`src/rtl/touch_adc_seq.sv`:
```
// Touch-panel ADC sequencer: frames up to four XPT2046/ADS7843 conversions per pen-down.
// Optional build macro TOUCH_ADC_SEQ_AVG_EN: four back-to-back conversions per channel, averaged.
module touch_adc_seq #(
  parameter int NUM_CH      = 2,
  parameter int DATA_W      = 12,
  parameter int CLK_DIV     = 4,
  parameter int IDLE_CYCLES = 1000
) (
  input  logic              CLK,
  input  logic              RST_n,
  input  logic              EN,
  input  logic              ADC_PENIRQ_n,
  input  logic              ADC_DOUT,
  output logic              ADC_CS,
  output logic              ADC_DCLK,
  output logic              ADC_DIN,
  output logic [DATA_W-1:0] DATA_OUT,
  output logic [1:0]        CH_OUT,
  output logic              DATA_VALID,
  output logic              FRAME_DONE,
  output logic              BUSY
);

`ifdef TOUCH_ADC_SEQ_AVG_EN
  localparam int CONV_PER_CH = 4;
  localparam int CONV_W      = 4;
`else
  localparam int CONV_PER_CH = 1;
  localparam int CONV_W      = 2;
`endif
  localparam int TOTAL_CONV = NUM_CH * CONV_PER_CH;
  localparam int PH_W       = $clog2(2 * CLK_DIV);
  localparam int HOLD_W     = (IDLE_CYCLES > 1) ? $clog2(IDLE_CYCLES) : 1;
  localparam logic MODE     = (DATA_W == 8);

  localparam logic [4:0] LAST_PERIOD = 5'd23;
  localparam logic [4:0] FIRST_READ  = 5'd9;
  localparam logic [4:0] LAST_READ   = 5'(8 + DATA_W);
  localparam logic [4:0] CMD_BITS    = 5'd8;

  if (NUM_CH < 1 || NUM_CH > 4) begin : g_bad_num_ch
    $error("touch_adc_seq: NUM_CH must be 1..4");
  end
  if (DATA_W != 8 && DATA_W != 12) begin : g_bad_data_w
    $error("touch_adc_seq: DATA_W must be 8 or 12");
  end
  if (CLK_DIV < 2) begin : g_bad_clk_div
    $error("touch_adc_seq: CLK_DIV must be >= 2");
  end
  if (IDLE_CYCLES < 1) begin : g_bad_idle
    $error("touch_adc_seq: IDLE_CYCLES must be >= 1");
  end

  typedef enum logic [1:0] {IDLE, ARMED, SHIFT, HOLD} state_t;

  state_t              state;
  logic                pen_meta;
  logic                pen_sync;
  logic [PH_W-1:0]     ph;
  logic [4:0]          period;
  logic [CONV_W-1:0]   conv;
  logic [HOLD_W-1:0]   hold_cnt;
  logic [DATA_W-1:0]   shreg;
  logic                finishing;

  logic [CONV_W-1:0]   conv_nxt;
  logic [4:0]          period_nxt;
  logic                last_conv;
  logic [1:0]          ch_cur;
  logic                ch_done;
  logic [DATA_W-1:0]   result;
  logic [7:0]          cmd_cur;
`ifdef TOUCH_ADC_SEQ_AVG_EN
  logic [DATA_W+1:0]   sum;
  logic [DATA_W+1:0]   sum_new;
`endif

  function automatic logic [7:0] cmd_byte(input logic [1:0] ch);
    logic [2:0] addr;
    case (ch)
      2'd0:    addr = 3'b101;
      2'd1:    addr = 3'b001;
      2'd2:    addr = 3'b011;
      default: addr = 3'b100;
    endcase
    return {1'b1, addr, MODE, 1'b0, 2'b00};
  endfunction

  // Pen-down is asynchronous to CLK; two flops, idle state is pen up.
  always_ff @(posedge CLK or negedge RST_n) begin
    if (!RST_n) begin
      pen_meta <= 1'b1;
      pen_sync <= 1'b1;
    end else begin
      pen_meta <= ADC_PENIRQ_n;
      pen_sync <= pen_meta;
    end
  end

  always_comb begin
    conv_nxt   = conv + CONV_W'(1);
    period_nxt = period + 5'd1;
    last_conv  = (conv == CONV_W'(TOTAL_CONV - 1));
`ifdef TOUCH_ADC_SEQ_AVG_EN
    ch_cur  = conv[3:2];
    sum_new = ((conv[1:0] == 2'd0) ? '0 : sum) + {2'b00, shreg};
    ch_done = (conv[1:0] == 2'd3);
    result  = sum_new[DATA_W+1:2];
`else
    ch_cur  = conv;
    ch_done = 1'b1;
    result  = shreg;
`endif
    cmd_cur = cmd_byte(ch_cur);
  end

  // One DCLK period is 2*CLK_DIV cycles: ph counts within it, period counts 0..23 per conversion.
  always_ff @(posedge CLK or negedge RST_n) begin
    if (!RST_n) begin
      state      <= IDLE;
      ph         <= '0;
      period     <= '0;
      conv       <= '0;
      hold_cnt   <= '0;
      shreg      <= '0;
      finishing  <= 1'b0;
      ADC_CS     <= 1'b0;
      ADC_DCLK   <= 1'b0;
      ADC_DIN    <= 1'b0;
      DATA_OUT   <= '0;
      CH_OUT     <= 2'd0;
      DATA_VALID <= 1'b0;
      FRAME_DONE <= 1'b0;
      BUSY       <= 1'b0;
`ifdef TOUCH_ADC_SEQ_AVG_EN
      sum        <= '0;
`endif
    end else begin
      DATA_VALID <= 1'b0;
      FRAME_DONE <= 1'b0;
      case (state)
        IDLE: begin
          if (EN) state <= ARMED;
        end
        ARMED: begin
          if (!EN) begin
            state <= IDLE;
          end else if (!pen_sync) begin
            state     <= SHIFT;
            BUSY      <= 1'b1;
            ADC_CS    <= 1'b1;
            ADC_DCLK  <= 1'b0;
            ADC_DIN   <= 1'b1;
            ph        <= '0;
            period    <= '0;
            conv      <= '0;
            finishing <= 1'b0;
          end
        end
        SHIFT: begin
          if (finishing) begin
            state     <= HOLD;
            hold_cnt  <= '0;
            finishing <= 1'b0;
          end else begin
            if (ph == PH_W'(CLK_DIV - 1)) ADC_DCLK <= 1'b1;
            if (ph == PH_W'(CLK_DIV) && period >= FIRST_READ && period <= LAST_READ)
              shreg <= {shreg[DATA_W-2:0], ADC_DOUT};
            if (ph == PH_W'(2 * CLK_DIV - 1)) begin
              ph       <= '0;
              ADC_DCLK <= 1'b0;
              if (period == LAST_PERIOD) begin
                period <= '0;
`ifdef TOUCH_ADC_SEQ_AVG_EN
                sum    <= sum_new;
`endif
                if (ch_done) begin
                  DATA_VALID <= 1'b1;
                  DATA_OUT   <= result;
                  CH_OUT     <= ch_cur;
                end
                if (last_conv) begin
                  FRAME_DONE <= 1'b1;
                  ADC_CS     <= 1'b0;
                  ADC_DIN    <= 1'b0;
                  finishing  <= 1'b1;
                end else begin
                  // Every command byte starts with the start bit, so the next channel's first bit is 1.
                  conv    <= conv_nxt;
                  ADC_DIN <= 1'b1;
                end
              end else begin
                period  <= period_nxt;
                ADC_DIN <= (period_nxt < CMD_BITS) ? cmd_cur[~period_nxt[2:0]] : 1'b0;
              end
            end else begin
              ph <= ph + PH_W'(1);
            end
          end
        end
        HOLD: begin
          if (hold_cnt == HOLD_W'(IDLE_CYCLES - 1)) begin
            state <= EN ? ARMED : IDLE;
            BUSY  <= 1'b0;
          end else begin
            hold_cnt <= hold_cnt + HOLD_W'(1);
          end
        end
        default: state <= IDLE;
      endcase
    end
  end

endmodule

```
`config.mk`:
```
export PLATFORM = asap7
export DESIGN_NAME = touch_adc_seq
export DESIGN_NICKNAME = d
export VERILOG_FILES = /design/src/rtl/touch_adc_seq.sv
export SDC_FILE = /design/constraint.sdc
export NUM_CORES = 1
export LEC_CHECK = 0
export ABC_AREA = 1
export BUFFER_PORTS_ARGS = -buffer_cell BUFx2_ASAP7_75t_R
export CAP_MARGIN = 20
export CORE_MARGIN = 1
export CORE_UTILIZATION = 55
export CORNER = WC
export CTS_CLUSTER_SIZE = 28
export DETAILED_ROUTE_END_ITERATION = 10
export GPL_ROUTABILITY_DRIVEN = 0
export GPL_TIMING_DRIVEN = 0
export PLACE_DENSITY = 0.81
export SETUP_SLACK_MARGIN = 30.0
export SYNTH_ARGS = -nofsm -noshare
export SYNTH_HDL_FRONTEND = slang
export SYNTH_SLANG_ARGS = --single-unit
```
`constraint.sdc`:
```
# times in ps, capacitances in fF
create_clock -name CLK -period 470 [get_ports CLK]
set_clock_uncertainty 20 [all_clocks]
set_input_delay 94 -clock CLK [delete_from_list [all_inputs] [get_ports CLK]]
set_output_delay 94 -clock CLK [all_outputs]
set_load 10 [all_outputs]
```
==> impl_metrics.py, run 1 <==
metrics = {
    "timing": {
        "setup-tns-final_ps": 0,
        "tightest_slew_ps": 92.97,
        "period_needed_ps": 429.1,
        "slew_headroom_pct": 70.95,
        "drv_slew": 0,
        "hold_viol": 0,
        "rsz0062_at_grt": "true",
        "setup_viol": 0,
        "min_period_over_period_pct": 91.29,
        "fmax_mhz": 2331,
    },
    "floorplan": {
        "core_area_um2": 81.79,
        "rows": 33,
        "die_x_um": 11.23,
        "fp.dieH_um": 11.23,
        "top_level_ports": 25,
        "die_area_um2": 126.1,
        "start_util_pct": 57.29,
    },
    "yosys": {
        "seq_area_frac_synth_pct": 46.11,
        "syn-cell-area_um2": 46.86,
        "ys_warn_count": 1,
        "avgSynthCellArea_um2": 0.1407,
        "ys_types": 26,
        "ys_ff_latch": 57,
        "syn_inst": 333,
    },
    "detailed_routing": {
        "initialDrtViolationCount": 72,
        "first_pass_iters": 3,
        "ant_nets": 0,
        "drcViolationCount": 0,
        "routed_wl_um": 721,
        "drt-wirelength-per-cell_um": 1.379,
        "vias": 2964,
        "via_per_inst": 5.667,
    },
    "global_route": {
        "overflow": 0,
        "grtUsageTotal_pct": 7.592,
        "grt_pass1_vias": 2830,
        "grt_pass1_wl_mm": 1.232,
        "grt_max_degree": 28,
    },
    "clocking": {
        "cts.sinks": 57,
        "cts_tree": "built",
        "cts_made_buffers": 9,
        "clk_latency_ps": 95,
        "htree_levels": 3,
        "clock-root-buffer": "BUFx2",
        "clk_pin_slew_ps": 52,
        "ctsLongestPathBuffers": 2,
    },
    "worst_setup_path": {
        "crit_path_top_delay_cell": "DFFASRHQNx1",
        "cp_cell_sequence": "BUFx2, INVx2, AND3x1, BUFx6f, AND2x2, NAND2x2, BUFx3, OAI21x1",
        "critPathArrivalTime_ps": 472,
        "worstSetupPathType": "flop to flop",
        "max_stage_delay_ps": 103,
        "r2r_cells": 8,
        "cp.required_ps": 512,
        "crit_path_max_fanout": 10,
        "worstSetupEndpointType": "flop",
        "startpoint_type": "flop",
    },
    "finish": {
        "fillerInstances": 429,
        "antenna_cells": 0,
        "post_route_cells_drive_above_1_share_pct": 25.82,
        "syn_to_final_growth_pct": 22.43,
        "finish.utilization_pct": 70.14,
        "design_area_um2": 57.37,
        "fin_nets": 457,
    },
    "run": {
        "drv_cap": 0,
    },
    "placement": {
        "placed_cell_area_um2": 53.55,
        "post-dp-hpwl_um": 522.2,
        "io_buffers": 24,
    },
    "hold_path": {
        "min_path_type": "input port to asynchronous set/reset pin",
    },
    "power_and_ir_drop": {
        "ir_drop_v": 0.002308,
        "leakage_nw": 622.7,
        "p_per_area_nw_per_um2": 6927,
    },
    "status": {
        "outcome": "finished, final reports clean",
    },
}
[critical path, delay by kind of cell, from the launching register on]
family                 cells  cell delay, ps
buffers and inverters      4             141
DFF                        1             103
AOI/OAI and AO/OA          1              25
and+or+nand+nor            3             103
[flip-flops by register name, indices dropped and copies added, names as in the netlist, 2 cells and up]
name / cells
CH_OUT: 2
DATA_OUT: 12
ch_cur: 2
hold_cnt: 10
period: 5
ph: 3
result: 12
state: 2
[metrics by stage]
step | instances | setup slack (ps) | hold WS (ps) | total power, mW
6_report | 523 | 40.92 | 12.56 | 0.3974
4_1_cts | 510 | 33.94 | 1.339 | 0.3832
3_3_place_gp | 479 | 20.65 | 48.35 | 0.2835
2_1_floorplan | 389 | 54.03 | 31.16 | 0.2662
5_1_grt | 523 | 25.67 | 3.130 | 0.4132
3_5_place_dp | 481 | 17.86 | 49.87 | 0.2867
[path summary, 6_finish.rpt]
| check | from | end | slack [ps] |
|---|---|---|---|
| worst max-delay path | state[1]$_DFFE_PN0P_ | result[7]$_DFFE_PN0P_ | 41 |
| worst min-delay path | RST_n | ADC_DCLK$_DFFE_PN0P_ | 13 |
| worst max register to register | state[1]$_DFFE_PN0P_ | result[7]$_DFFE_PN0P_ | 41 |
| worst min register to register | pen_meta$_DFF_PN1_ | pen_sync$_DFF_PN1_ | 48 |
| max in group asynchronous | RST_n | result[3]$_DFFE_PN0P_ | 336 |
| min in group CLK | ADC_PENIRQ_n | pen_meta$_DFF_PN1_ | 23 |
[final cells by class]
class | count | area, um2 | share of cell area, %
repair buffers | 52 | 4.432 | 7.726
tie cells | 57 | 2.493 | 4.346
flip-flops and latches | 57 | 21.61 | 37.66
plain buffers | 8 | 1.166 | 2.033
clock buffers | 12 | 1.268 | 2.211
clock inverters | 4 | 0.3791 | 0.6607
inverters | 71 | 3.281 | 5.718
well taps | 66 | 1.925 | 3.355
multi-input cells | 196 | 20.82 | 36.29
[metal layers]
metal / vias to the layer above / track usage (%) / routed length [um]
M7: - / 0 / 0
M6: 0 / 0 / 0
M5: 0 / 2.312 / 15
M4: 19 / 2.582 / 58
M3: 126 / 15.47 / 382
M2: 1616 / 16.83 / 264
M1: 1203 / - / -
[cells by family (layout without fill, tap and decap cells)]
logic type | after synthesis | count (layout) | synth area share (%)
other | 1 | 57 | 0.09334
AO/OA/AOI/OAI | 77 | 77 | 17.98
XOR/XNOR | 6 | 6 | 2.054
flip-flops | 57 | 57 | 46.11
AND/OR/NAND/NOR | 113 | 113 | 24.27
buffers and inverters | 79 | 147 | 9.490
[power by group]
| part | switching (mW) | internal [mW] |
|---|---|---|
| clock network | 0.0454 | 0.0399 |
| registers | 0.0136 | 0.100 |
| logic | 0.118 | 0.0800 |
| total | 0.177 | 0.220 |
[synth_stat cells]
library cell  instances  area share, %
INVx3                 2           0.31
INVx4                 1           0.19
DFFASRHQNx1          57             46
OA21x2                6            1.3
NOR2x2                6            1.9
BUFx12f               1           0.56
AO22x1                2           0.56
XNOR2x2               2           0.68
NOR2x1               39            7.3
AOI21x1              14            3.5
NAND2x2               6            1.9
XOR2x2                4            1.4
NAND3x1               5            1.7
NAND2x1              38            7.1
AO21x1               23            4.3
INVx1                63            5.9
BUFx3                 2           0.37
NOR3x1                3            1.0
AND3x1                7            1.3
BUFx6f                5            1.6
INVx2                 5           0.62
TIEHIx1               1          0.093
AND2x2                8            1.5
NAND3x2               1           0.62
OAI22x1               6            1.9
OAI21x1              26            6.5
[what timing repair did]
| item | 4_1_cts | 5_1_grt |
|---|---|---|
| hold buffers | 4 | 1 |
| setup buffers | 9 | 11 |
| endpoints found under the hold margin | 13 | 1 |
| gates cloned | 0 | 1 |
| endpoints found under the setup margin | 16 | 28 |
| resized for setup | 0 | 1 |
[cells in the final DEF, fill, tap and decap left out, types with 7 or more instances in the layout]
cell / count
INVx1: 63
AND3x1: 7
AOI21x1: 14
AO21x1: 23
BUFx6f: 7
AND2x2: 8
BUFx3: 8
DFFASRHQNx1: 57
TIEHIx1: 57
NOR2x1: 39
OAI21x1: 26
NAND2x2: 7
NAND2x1: 37
BUFx2: 51
Note: power is estimated with default switching activity, not from simulation.
==> run 2: changes to the inputs <==
--- a/config.mk
+++ b/config.mk
@@ -6,9 +6,9 @@
 export NUM_CORES = 1
 export LEC_CHECK = 0
 export ABC_AREA = 1
-export BUFFER_PORTS_ARGS = -buffer_cell BUFx2_ASAP7_75t_R
+export BUFFER_PORTS_ARGS = -buffer_cell BUFx4_ASAP7_75t_R
 export CAP_MARGIN = 20
-export CORE_MARGIN = 1
+export CORE_MARGIN = 1.2
 export CORE_UTILIZATION = 55
 export CORNER = WC
 export CTS_CLUSTER_SIZE = 28
==> impl_metrics.py, run 2 (synthesized netlist as in run 1, its figures left out) <==
metrics = {
    "status": {
        "outcome": "finished, final reports clean",
    },
    "finish": {
        "antenna_cells": 0,
        "instances_no_fill": 522,
        "design_area_um2": 57.88,
        "post_route_cells_drive_above_1_share_pct": 26.54,
        "fillerInstances": 426,
        "syn_to_final_growth_pct": 23.52,
        "finish.utilization_pct": 70.77,
        "fin_nets": 456,
        "final_cell_mix": "INVx1, DFFASRHQNx1, TIEHIx1, NOR2x1, NAND2x1",
        "final_common_cell": "INVx1",
    },
    "timing": {
        "rsz0062_at_grt": "true",
        "hold_viol": 0,
        "min_period_over_period_pct": 91.96,
        "tightest_slew_ps": 209.8,
        "setup_ws_ps": 37.77,
        "slew_headroom_pct": 34.43,
        "setup-tns-final_ps": 0,
        "fmax_mhz": 2314,
        "setup_viol": 0,
        "period_needed_ps": 432.2,
        "whs_ps": 13.45,
        "drv_slew": 0,
    },
    "clocking": {
        "cts_tree": "built",
        "cts_made_buffers": 9,
        "htree_levels": 3,
        "clk_pin_slew_ps": 48,
        "clk_latency_ps": 93,
        "cts.sinks": 57,
        "clock-root-buffer": "BUFx2",
        "ctsLongestPathBuffers": 2,
    },
    "run": {
        "drv_cap": 0,
    },
    "floorplan": {
        "core_area_um2": 81.79,
        "die_area_um2": 135.3,
        "top_level_ports": 25,
        "fp.dieH_um": 11.63,
        "rows": 33,
        "die_x_um": 11.63,
        "start_util_pct": 57.29,
    },
    "placement": {
        "pre_cts_ws_ps": 16.15,
        "post-dp-hpwl_um": 523.9,
        "placed_cell_area_um2": 53.68,
        "dpl.cell_count": 479,
        "io_buffers": 24,
    },
    "global_route": {
        "grtUsageTotal_pct": 6.825,
        "grt_pass1_vias": 2756,
        "overflow": 0,
        "grt_pass1_wl_mm": 1.227,
        "grt_max_degree": 58,
    },
    "detailed_routing": {
        "routed_wl_um": 725,
        "drt-wirelength-per-cell_um": 1.389,
        "via_per_inst": 5.762,
        "ant_nets": 0,
        "initialDrtViolationCount": 69,
        "first_pass_iters": 3,
        "vias": 3008,
        "drcViolationCount": 0,
    },
    "worst_setup_path": {
        "crit_path_max_fanout": 7,
        "critPathBufInv": 3,
        "crit_top_cell": "BUFx6f",
        "r2r_cells": 8,
        "crit_path_top_delay_cell": "DFFASRHQNx1",
        "cp.required_ps": 512,
        "worstSetupEndpointType": "flop",
        "max_stage_delay_ps": 129,
        "reg2reg_to": "result[7]$_DFFE_PN0P_",
        "ff2ff_setup_slack_ps": 38,
        "startpoint_type": "flop",
        "critPathArrivalTime_ps": 474,
        "reg2reg_from": "state[0]$_DFFE_PN0P_",
        "worstSetupPathType": "flop to flop",
        "cp_cell_sequence": "BUFx3, AND3x1, BUFx6f, AND2x4, NAND2x2, BUFx6f, NAND2x1, OAI21x1",
        "path_delay_family": "flip-flops",
    },
    "power_and_ir_drop": {
        "ir_drop_v": 0.002391,
        "power_mw": 0.3965,
        "p_per_area_nw_per_um2": 6849,
        "leakage_nw": 660.1,
    },
    "hold_path": {
        "min_path_type": "input port to asynchronous set/reset pin",
    },
}
==> run 2: changes by cell type in the layout (fill, tap and decap cells not counted), sizes merged <==
cell,change
BUF,-1
==> run 2: area by class of cell <==
cell class	count	area [um2]	share of cell area, %
Sequential cell	57	21.61	37.33
Multi-Input combinational cell	196	21.07	36.40
Timing Repair Buffer	51	4.797	8.287
Inverter	71	3.295	5.693
Tie cell	57	2.493	4.307
Tap cell	66	1.925	3.325
Clock buffer	12	1.210	2.091
Buffer	8	1.196	2.065
Clock inverter	4	0.2916	0.5038
==> run 2: how the worst max path moves through the flow <==
stage	from	end	slack [ps]	depth (start not counted)
after floorplan	state[0]$_DFFE_PN0P_	hold_cnt[0]$_DFFE_PN0P_	54	6
after global placement	state[0]$_DFFE_PN0P_	hold_cnt[0]$_DFFE_PN0P_	21	6
after detailed placement	state[0]$_DFFE_PN0P_	hold_cnt[0]$_DFFE_PN0P_	16	6
after CTS	state[0]$_DFFE_PN0P_	result[6]$_DFFE_PN0P_	28	8
after global routing	state[0]$_DFFE_PN0P_	result[10]$_DFFE_PN0P_	22	8
final	state[0]$_DFFE_PN0P_	result[7]$_DFFE_PN0P_	38	8
==> run 2: layer usage <==
layer | global-route usage [%] | routed length (um)
M4 | 1.795 | 61
M6 | 0 | 0
M2 | 15.18 | 266
M5 | 2.246 | 20
M7 | 0 | 0
M3 | 14.09 | 376
==> run 2: timing repair <==
action	in CTS	in global routing
pin swaps	0	3
setup endpoints to repair	15	33
cloned	0	1
gates resized for setup	0	11
hold buffers	1	0
setup buffers	5	20
hold endpoints to repair	1	0
==> run 2: worst reg2reg max path, delay by kind of cell, from the launching register on <==
family | cells | stage delay [ps]
and+or+nand+nor | 4 | 116
DFF | 1 | 129
buffers and inverters | 3 | 126
AOI/OAI and AO/OA | 1 | 13
==> run 2: power by group <==
part / switching [mW] / internal, mW
logic: 0.118 / 0.0847
registers: 0.0152 / 0.100
clock network: 0.0419 / 0.0359
==> run 3: changes to the inputs <==
--- a/config.mk
+++ b/config.mk
@@ -16,6 +16,7 @@
 export GPL_ROUTABILITY_DRIVEN = 0
 export GPL_TIMING_DRIVEN = 0
 export PLACE_DENSITY = 0.81
+export RECOVER_POWER = 100
 export SETUP_SLACK_MARGIN = 30.0
 export SYNTH_ARGS = -nofsm -noshare
 export SYNTH_HDL_FRONTEND = slang
==> impl_metrics.py, run 3 (synthesized netlist as in run 1, its figures left out) <==
metrics = {
    "detailed_routing": {
        "routed_wl_um": 732,
        "vias": 3032,
        "wl_m2_um": 273,
        "via_per_inst": 5.808,
        "drt-wirelength-per-cell_um": 1.402,
        "wl_m3_um": 379,
        "drcViolationCount": 0,
        "m4_length_um": 58,
        "ant_nets": 0,
        "first_pass_iters": 2,
        "initialDrtViolationCount": 60,
    },
    "clocking": {
        "clk_pin_slew_ps": 45,
        "cts_made_buffers": 9,
        "htree_levels": 3,
        "clk_latency_ps": 92,
        "cts_tree": "built",
        "clock-root-buffer": "BUFx2",
        "ctsLongestPathBuffers": 2,
        "cts.sinks": 57,
    },
    "timing": {
        "period_needed_ps": 446.4,
        "drv_slew": 58,
        "fmax_mhz": 2240,
        "whs_ps": 13.49,
        "hold_viol": 0,
        "tightest_slew_ps": 386.0,
        "rsz0062_at_grt": "true",
        "min_period_over_period_pct": 94.97,
        "setup_viol": 0,
        "slew_headroom_pct": -20.64,
        "setup-tns-final_ps": 0,
    },
    "worst_setup_path": {
        "worstSetupPathType": "flop to flop",
        "reg2reg_from": "state[0]$_DFFE_PN0P_",
        "cp.required_ps": 511,
        "crit_path_max_fanout": 10,
        "r2r_cells": 7,
        "ff2ff_setup_slack_ps": 24,
        "reg2reg_to": "result[6]$_DFFE_PN0P_",
        "startpoint_type": "flop",
        "critPathArrivalTime_ps": 487,
        "worstSetupEndpointType": "flop",
    },
    "hold_path": {
        "min_path_type": "input port to flop",
        "min_path_cells": 2,
        "whs_endpoint": "pen_meta$_DFF_PN1_",
        "min_from": "ADC_PENIRQ_n",
    },
    "placement": {
        "io_buffers": 24,
        "post-dp-hpwl_um": 523.9,
        "placed_cell_area_um2": 53.68,
    },
    "floorplan": {
        "rows": 33,
        "top_level_ports": 25,
        "fp.dieH_um": 11.63,
        "die_area_um2": 135.3,
        "start_util_pct": 57.29,
        "core_area_um2": 81.79,
        "die_x_um": 11.63,
    },
    "finish": {
        "final_common_cell": "INVx1",
        "syn_to_final_growth_pct": 21.59,
        "fillerInstances": 444,
        "post_route_cells_drive_above_1_share_pct": 25.88,
        "antenna_cells": 0,
        "design_area_um2": 56.98,
        "final_cell_mix": "INVx1, DFFASRHQNx1, TIEHIx1, BUFx2, NOR2x1",
        "fin_nets": 456,
    },
    "status": {
        "violations": "max-slew violations",
        "outcome": "finished with violations",
    },
    "global_route": {
        "grtUsageTotal_pct": 6.825,
        "overflow": 0,
        "grt_max_degree": 58,
        "grt_pass1_vias": 2756,
        "grt_pass1_wl_mm": 1.227,
    },
    "power_and_ir_drop": {
        "ir_drop_v": 0.002357,
        "p_per_area_nw_per_um2": 6836,
        "leakage_nw": 616.6,
    },
    "run": {
        "drv_cap": 0,
    },
}
==> run 3: cell types whose count changed in the layout (fill, tap and decap cells not counted) <==
cell	delta
NAND2x1	+1
NOR2x2	-1
BUFx2	+26
INVx2	-1
BUFx6f	-1
BUFx3	-3
INVx1	+1
NOR2x1	+1
BUFx4	-21
NAND2x2	-1
BUFx4f	-1
==> run 3: how the worst max path moves through the flow <==
stage,start,end,slack (ps),depth (start not counted)
2_1_floorplan,state[0]$_DFFE_PN0P_,hold_cnt[0]$_DFFE_PN0P_,54,6
3_3_place_gp,state[0]$_DFFE_PN0P_,hold_cnt[0]$_DFFE_PN0P_,21,6
3_5_place_dp,state[0]$_DFFE_PN0P_,hold_cnt[0]$_DFFE_PN0P_,16,6
4_1_cts,state[0]$_DFFE_PN0P_,result[6]$_DFFE_PN0P_,28,8
5_1_grt,state[0]$_DFFE_PN0P_,result[6]$_DFFE_PN0P_,12,7
6_report,state[0]$_DFFE_PN0P_,result[6]$_DFFE_PN0P_,24,7
==> run 3: final cells by class <==
cell class | instances | area (um2) | share of cell area, %
Sequential cell | 57 | 21.61 | 37.92
Multi-Input combinational cell | 196 | 20.95 | 36.77
Timing Repair Buffer | 51 | 4.068 | 7.139
Inverter | 71 | 3.281 | 5.757
Tie cell | 57 | 2.493 | 4.376
Tap cell | 66 | 1.925 | 3.378
Clock buffer | 12 | 1.210 | 2.124
Buffer | 8 | 1.152 | 2.021
Clock inverter | 4 | 0.2916 | 0.5118
==> run 3: power breakdown <==
group          internal [mW]  switching [mW]
sequential             0.100          0.0152
clock                 0.0359          0.0419
combinational         0.0792           0.116
total                  0.215           0.174
==> run 3: what timing repair did <==
action / 4_1_cts / 5_1_grt
setup buffers: 5 / 20
hold buffers: 1 / 0
endpoints found under the setup margin: 15 / 33
cloned: 0 / 1
pin swaps: 0 / 3
gates resized for setup: 0 / 11
endpoints found under the hold margin: 1 / 0
==> run 3: worst max-delay path, cell delays in order, from the launching register on <==
cell         delay [ps]
DFFASRHQNx1         123
BUFx2                47
AND3x1               41
BUFx6f               33
AND2x4               31
NAND2x2              25
BUFx2                64
OAI21x1              28
==> run 3: through the flow <==
stage	total power [mW]	utilization [%]	setup slack, ps	instances
2_1_floorplan	0.2662	-	54.03	389
3_3_place_gp	0.2858	65.63	21.35	479
3_5_place_dp	0.2889	65.63	16.15	479
4_1_cts	0.3750	68.22	27.95	501
5_1_grt	0.4051	69.66	12.02	522
6_report	0.3895	69.66	23.62	522
==> run 3: metal layers <==
layer	GRT usage, %	vias to the layer above	share of wire [%]
M1	-	1201	-
M2	15.18	1661	37
M3	14.09	147	52
M4	1.795	23	7.9
M5	2.246	0	2.9
M6	0	0	0
M7	0	-	0
